<file path="src/rtl/hc194_pkg.sv">
// Shared definitions for the 74HC194 serial transmitter.
//  - Receiver mode codes driven on {S1,S0}.
//  - FSM state encoding for the transmitter.
//  - Helper that maps a shift direction to its receiver mode.
package hc194_pkg;

  localparam logic [1:0] MODE_HOLD = 2'b00;
  localparam logic [1:0] MODE_SHR  = 2'b01;
  localparam logic [1:0] MODE_SHL  = 2'b10;
  localparam logic [1:0] MODE_LOAD = 2'b11;

  typedef enum logic [1:0] {
    ST_IDLE  = 2'b00,
    ST_CLEAR = 2'b01,
    ST_SHIFT = 2'b10,
    ST_DONE  = 2'b11
  } state_t;

  // dir=0 shifts right through Dsr, dir=1 shifts left through Dsl
  function automatic logic [1:0] shift_mode(input logic dir);
    logic [1:0] m;
    if (dir) begin
      m = MODE_SHL;
    end else begin
      m = MODE_SHR;
    end
    return m;
  endfunction

endpackage

</file>
<file path="src/rtl/hc194_piso_core.sv">
// Parallel-in serial-out core: holds the word being sent plus the count of
// bits emitted during the shift phase.
// Ports:
//  clk, rst_n   clock, async active-low reset
//  load         capture d/dir and clear the bit counter
//  shift        advance the word by one bit (with load: store d pre-advanced)
//  count        increment the bit counter
//  d, dir       word and direction presented for load
//  ser_out      bit currently at the output end of the stored word
//  load_bit     bit that d/dir would send first (used on the accept edge)
//  dir_q        latched direction
//  last         counter has reached WIDTH-1
module hc194_piso_core
  import hc194_pkg::*;
#(
  parameter int WIDTH = 4
) (
  input  logic             clk,
  input  logic             rst_n,
  input  logic             load,
  input  logic             shift,
  input  logic             count,
  input  logic [WIDTH-1:0] d,
  input  logic             dir,
  output logic             ser_out,
  output logic             load_bit,
  output logic             dir_q,
  output logic             last
);

  localparam int CW = (WIDTH > 2) ? $clog2(WIDTH) : 1;

  logic [WIDTH-1:0] shreg_r;
  logic [CW-1:0]    cnt_r;
  logic             dir_r;

  // Right shift of the receiver consumes MSB first, left shift consumes LSB first
  function automatic logic [WIDTH-1:0] advance(input logic [WIDTH-1:0] v, input logic left);
    logic [WIDTH-1:0] r;
    if (left) begin
      r = {1'b0, v[WIDTH-1:1]};
    end else begin
      r = {v[WIDTH-2:0], 1'b0};
    end
    return r;
  endfunction

  // Word, direction and bit-counter registers
  always_ff @(posedge clk or negedge rst_n) begin
    if (!rst_n) begin
      shreg_r <= {WIDTH{1'b0}};
      cnt_r   <= {CW{1'b0}};
      dir_r   <= 1'b0;
    end else if (load) begin
      shreg_r <= shift ? advance(d, dir) : d;
      dir_r   <= dir;
      cnt_r   <= {CW{1'b0}};
    end else begin
      if (shift) begin
        shreg_r <= advance(shreg_r, dir_r);
      end
      if (count) begin
        cnt_r <= cnt_r + CW'(1);
      end
    end
  end

  assign ser_out  = dir_r ? shreg_r[0] : shreg_r[WIDTH-1];
  assign load_bit = dir ? d[0] : d[WIDTH-1];
  assign dir_q    = dir_r;
  assign last     = (cnt_r == CW'(WIDTH - 1));

endmodule

</file>
<file path="src/rtl/hc194_serial_tx.sv">
// Serial transmitter driving a 74HC194 used as a serial-in receiver on the
// same clock. A word accepted over load_valid/load_ready is optionally
// preceded by a one-cycle receiver clear, then shifted in over WIDTH cycles.
// Ports:
//  CP, CR            clock, async active-low reset
//  D, dir            word and direction, sampled on accept
//  load_valid/ready  producer handshake (ready only in IDLE)
//  abort             cancel a frame in CLEAR or SHIFT
//  S1, S0            receiver mode (never 11)
//  Dsr, Dsl          receiver serial inputs
//  rx_clr_n          receiver clear
//  busy, done        frame in progress / receiver holds the word
module hc194_serial_tx
  import hc194_pkg::*;
#(
  parameter int WIDTH     = 4,
  parameter bit CLR_FIRST = 1'b1
) (
  input  logic             CP,
  input  logic             CR,
  input  logic [WIDTH-1:0] D,
  input  logic             dir,
  input  logic             load_valid,
  output logic             load_ready,
  input  logic             abort,
  output logic             S1,
  output logic             S0,
  output logic             Dsr,
  output logic             Dsl,
  output logic             rx_clr_n,
  output logic             busy,
  output logic             done
);

  state_t     state_r, state_nxt_s;
  logic [1:0] mode_r, mode_nxt_s;
  logic       dsr_r, dsr_nxt_s, dsl_r, dsl_nxt_s;
  logic       clr_n_r, busy_r, done_r, ready_r;
  logic       accept_s, shift_s, count_s, bit_s, dir_sel_s;
  logic       ser_out_s, load_bit_s, dir_q_s, last_s;

  assign accept_s = load_valid & ready_r;

  hc194_piso_core #(.WIDTH(WIDTH)) u_core (
    .clk      (CP),
    .rst_n    (CR),
    .load     (accept_s),
    .shift    (shift_s),
    .count    (count_s),
    .d        (D),
    .dir      (dir),
    .ser_out  (ser_out_s),
    .load_bit (load_bit_s),
    .dir_q    (dir_q_s),
    .last     (last_s)
  );

  // Next-state logic
  always_comb begin
    state_nxt_s = state_r;
    case (state_r)
      ST_IDLE: begin
        if (accept_s) begin
          state_nxt_s = CLR_FIRST ? ST_CLEAR : ST_SHIFT;
        end else begin
          state_nxt_s = ST_IDLE;
        end
      end
      ST_CLEAR: begin
        if (abort) begin
          state_nxt_s = ST_IDLE;
        end else begin
          state_nxt_s = ST_SHIFT;
        end
      end
      ST_SHIFT: begin
        if (abort) begin
          state_nxt_s = ST_IDLE;
        end else if (last_s) begin
          state_nxt_s = ST_DONE;
        end else begin
          state_nxt_s = ST_SHIFT;
        end
      end
      ST_DONE:  state_nxt_s = ST_IDLE;
      default:  state_nxt_s = ST_IDLE;
    endcase
  end

  // Pin values for the coming cycle, derived from the state being entered.
  // On the accept edge the word is not yet in the core, so the first bit
  // and direction come straight from the inputs.
  always_comb begin
    shift_s    = (state_nxt_s == ST_SHIFT);
    count_s    = shift_s && (state_r == ST_SHIFT);
    bit_s      = (state_r == ST_IDLE) ? load_bit_s : ser_out_s;
    dir_sel_s  = (state_r == ST_IDLE) ? dir : dir_q_s;
    mode_nxt_s = MODE_HOLD;
    dsr_nxt_s  = 1'b0;
    dsl_nxt_s  = 1'b0;
    if (shift_s) begin
      mode_nxt_s = shift_mode(dir_sel_s);
      if (dir_sel_s) begin
        dsl_nxt_s = bit_s;
      end else begin
        dsr_nxt_s = bit_s;
      end
    end else begin
      mode_nxt_s = MODE_HOLD;
    end
  end

  // State and output pin registers
  always_ff @(posedge CP or negedge CR) begin
    if (!CR) begin
      state_r <= ST_IDLE;
      mode_r  <= MODE_HOLD;
      dsr_r   <= 1'b0;
      dsl_r   <= 1'b0;
      clr_n_r <= 1'b1;
      busy_r  <= 1'b0;
      done_r  <= 1'b0;
      ready_r <= 1'b1;
    end else begin
      state_r <= state_nxt_s;
      mode_r  <= mode_nxt_s;
      dsr_r   <= dsr_nxt_s;
      dsl_r   <= dsl_nxt_s;
      clr_n_r <= (state_nxt_s != ST_CLEAR);
      busy_r  <= (state_nxt_s != ST_IDLE);
      done_r  <= (state_nxt_s == ST_DONE);
      ready_r <= (state_nxt_s == ST_IDLE);
    end
  end

  assign S1         = mode_r[1];
  assign S0         = mode_r[0];
  assign Dsr        = dsr_r;
  assign Dsl        = dsl_r;
  assign rx_clr_n   = clr_n_r;
  assign busy       = busy_r;
  assign done       = done_r;
  assign load_ready = ready_r;

endmodule

</file>
<file path="config.mk">
export PLATFORM = ihp-sg13g2
export DESIGN_NAME = hc194_serial_tx
export DESIGN_NICKNAME = d
export VERILOG_FILES = /design/src/rtl/hc194_pkg.sv /design/src/rtl/hc194_piso_core.sv /design/src/rtl/hc194_serial_tx.sv
export SDC_FILE = /design/constraint.sdc
export NUM_CORES = 1
export LEC_CHECK = 0
export ABC_AREA = 1
export ABC_CLOCK_PERIOD_IN_PS = 1800
export BUFFER_PORTS_ARGS = -buffer_cell sg13g2_buf_2
export CORE_AREA = 18 18 90 93
export DETAILED_ROUTE_END_ITERATION = 7
export DIE_AREA = 0 0 108 111
export PLACE_DENSITY = 0.56
export SYNTH_ARGS = -nofsm -noshare
export SYNTH_HDL_FRONTEND = slang
export SYNTH_SLANG_ARGS = --single-unit
</file>
<file path="constraint.sdc">
create_clock -name CP -period 1.8 [get_ports CP]
set_clock_uncertainty 0.15 [all_clocks]
set_input_delay 0.09 -clock CP [delete_from_list [all_inputs] [get_ports CP]]
set_output_delay 0.09 -clock CP [all_outputs]
set_load 0.005 [all_outputs]
</file>
==> impl_metrics.toml <==
[setup_path]
slowest_delay_ns = 0.36
r2r_start = "u_core.cnt_r[0]"
endpoint_kind = "flop"
criticalPathCategory = "input port to flop"
path_depth = 10
worst-path-max-fanout = 7
required_ns = 1.73
cp_num_buf_inv = 4
crit_slowest_cell = "dlygate4sd3_1"
startpoint = "abort"
arrival_ns = 1.19
setup.worst_path.start_class = "input port"
r2r_setup_slack_ns = 0.66
crit_path_end = "u_core.shreg_r[1]"
r2r-end = "u_core.shreg_r[1]"
critical-path-top-delay-family = "buffers and inverters"
rr_worst_depth = 9
crit_chain = "dlygate4sd3_1, buf_2, nor2_2, nand3_1, nand2_2, inv_4, nor2_2, inv_1, nor2_1, nor2_1"

[logic_synthesis]
syn_area_um2 = 1510
synth-seq-cells = 17
yosys_warnings = 1
synth_seq_area_share = 0.551
syn_inst = 100
synth_cell_types = 19
synthesis.nets = 109
avgSynthCellArea_um2 = 15.1

[clock_tree]
numCtsBuffers = 5
root_buffer = "buf_4"
cts_setup_buffers = 0
clock-sinks = 17
htree_levels = 2
cts_hold_buf = 2
clk_pin_slew_ns = 0.04
clk_latency_ns = 0.19
ctsResizeCount = 0
cts_tree = "done"
clk_path_buf_depth = 2

[global_routing]
grt_pass1_vias = 776
grt-ovfl-total = 0
grt_pass1_wl_um = 4620
grt_max_degree = 9
grt_use_total = 0.0365
antenna_found_initial = 0

[drt]
firstDrtPassIters = 4
wl_metal3_um = 1290
via_per_inst = 5.80
drc = 0
wl_metal2_um = 1310
wire_per_inst_um = 21.1
drt_iter0_markers = 70
wl_um = 2700
ant_nets = 0
dr_wl_metal4_um = 91
vias = 742
top_layer_used = "Metal4"

[pwr]
power_leakage_nw = 215
p_sw_frac = 0.255
combPwrFrac = 0.244
p_clk_frac = 0.166
pwr_density_cell_nw_per_um2 = 682
power.switching_uw = 311
p_int_uw = 908
ir_drop_mv = 3.73
p_seq_frac = 0.590

[timing]
slew_viol_final = 0
relSlewSlack = 0.911
finalSetupViolations = 0
drv_fanout = 0
max_freq_mhz = 791
rsz0062_at_grt = "false"
setup_tns_ns = 0
tightest_slew_ns = 0.224
finalCritPeriodShare = 0.703
hold_viol = 0
final.min_clock_period_ns = 1.26

[floorplanning]
die_y_um = 111
nWellTaps = 0
ios = 17
dieArea_um2 = 12000
initial_utilization = 0.294
fp.dieW_um = 108
core_um2 = 5140
rows = 19

[layout]
nets = 136
fin_util = 0.348
syn_to_final_growth_pct = 18.4
drive_gt1_frac = 0.227
antenna_cells = 0

[placed_design]
finalWeightedCongestion = 0.480
io_buffer_count = 16
place_hpwl_um = 2040

[status]
status = "finished, final reports clean"

[run]
max_cap_viol_count = 0

[min_path]
hp-class = "input port to flop"
worst reg2reg max path, stage delays in order (launching register included):
cell and delay [ns]:
dfrbpq_1 0.20, nand2_1 0.06, inv_1 0.04, nand3_1 0.16, nand2_2 0.15, inv_4 0.06
nor2_2 0.06, inv_1 0.05, nor2_1 0.06, nor2_1 0.04
cell usage after synthesis, drive strengths merged:
cell type / number / area share
nand2: 16 / 0.079
nor2: 10 / 0.055
nor2b: 2 / 0.012
nor3: 1 / 0.011
and2: 2 / 0.012
inv: 18 / 0.070
dfrbpq: 17 / 0.55
a21o: 1 / 0.0084
o21ai: 10 / 0.060
nand3: 4 / 0.024
a21oi: 11 / 0.066
nand2b: 3 / 0.018
or2: 1 / 0.0072
a22oi: 2 / 0.014
buf: 2 / 0.012
metal layers:
metal,up-vias,GRT usage
Metal2,336,0.0944
Metal1,386,-
Metal3,20,0.0570
Metal5,-,0
Metal4,0,0
power groups by stage:
stage | registers [mW] | logic (mW) | clock network (mW)
global route | 0.727 | 0.347 | 0.226
detailed placement | 0.728 | 0.292 | 0
floorplan | 0.717 | 0.202 | 0
global placement | 0.724 | 0.295 | 0
finish | 0.719 | 0.298 | 0.202
CTS | 0.719 | 0.302 | 0.208
state kept, by name, indices dropped and copies added (netlist names):
name / flops
Dsr: 1
u_core.dir_q: 1
mode_r: 2
state_r: 2
load_ready: 1
u_core.cnt_r: 2
Dsl: 1
done: 1
rx_clr_n: 1
busy: 1
u_core.shreg_r: 4
worst min-delay path by stage:
stage | startpoint | to | slack, ns | depth (start not counted)
after floorplan | abort | state_r[1] | 0.01 | 1
after global placement | abort | state_r[1] | 0.11 | 2
after detailed placement | abort | state_r[1] | 0.10 | 2
after CTS | D[3] | u_core.shreg_r[3] | 0.005 | 3
after global routing | D[3] | u_core.shreg_r[3] | 0.02 | 3
final | D[3] | u_core.shreg_r[3] | 0.006 | 3
cell type report:
cell class	count	area, µm²
fill	345	3350
sequential	17	833
multi-input combinational	63	555
timing repair buffer	22	207
inverter	18	105
clock buffer	5	72.6
clock inverter	3	16.3
placed cells by master (no fill, tap or decap), drive strengths merged:
cell type and count:
a21o 1, a21oi 11, a22oi 2, and2 2, buf 25, dfrbpq 17
dlygate4sd3 2, inv 21, nand2 16, nand2b 3, nand3 4, nor2 10
nor2b 2, nor3 1, o21ai 10, or2 1
metrics by stage:
step,hold WS [ns],power (mW),instances,worst slack (ns),area (µm²)
after global routing,0.0153,1.30,128,0.465,1790
after floorplan,0.0134,0.919,100,0.806,1510
final,0.00565,1.22,128,0.535,1790
after global placement,0.108,1.02,118,0.666,1670
after CTS,0.00548,1.23,128,0.544,1790
after detailed placement,0.105,1.02,118,0.680,1670
cells by family (layout without fill, tap and decap cells):
group / count (synthesis) / count (layout) / synth area share
flip-flops: 17 / 17 / 0.551
AND/OR/NAND/NOR: 39 / 39 / 0.218
AO/OA/AOI/OAI: 24 / 24 / 0.149
buffers and inverters: 20 / 48 / 0.0816
No activity file was read; power rests on OpenSTA's default activity.
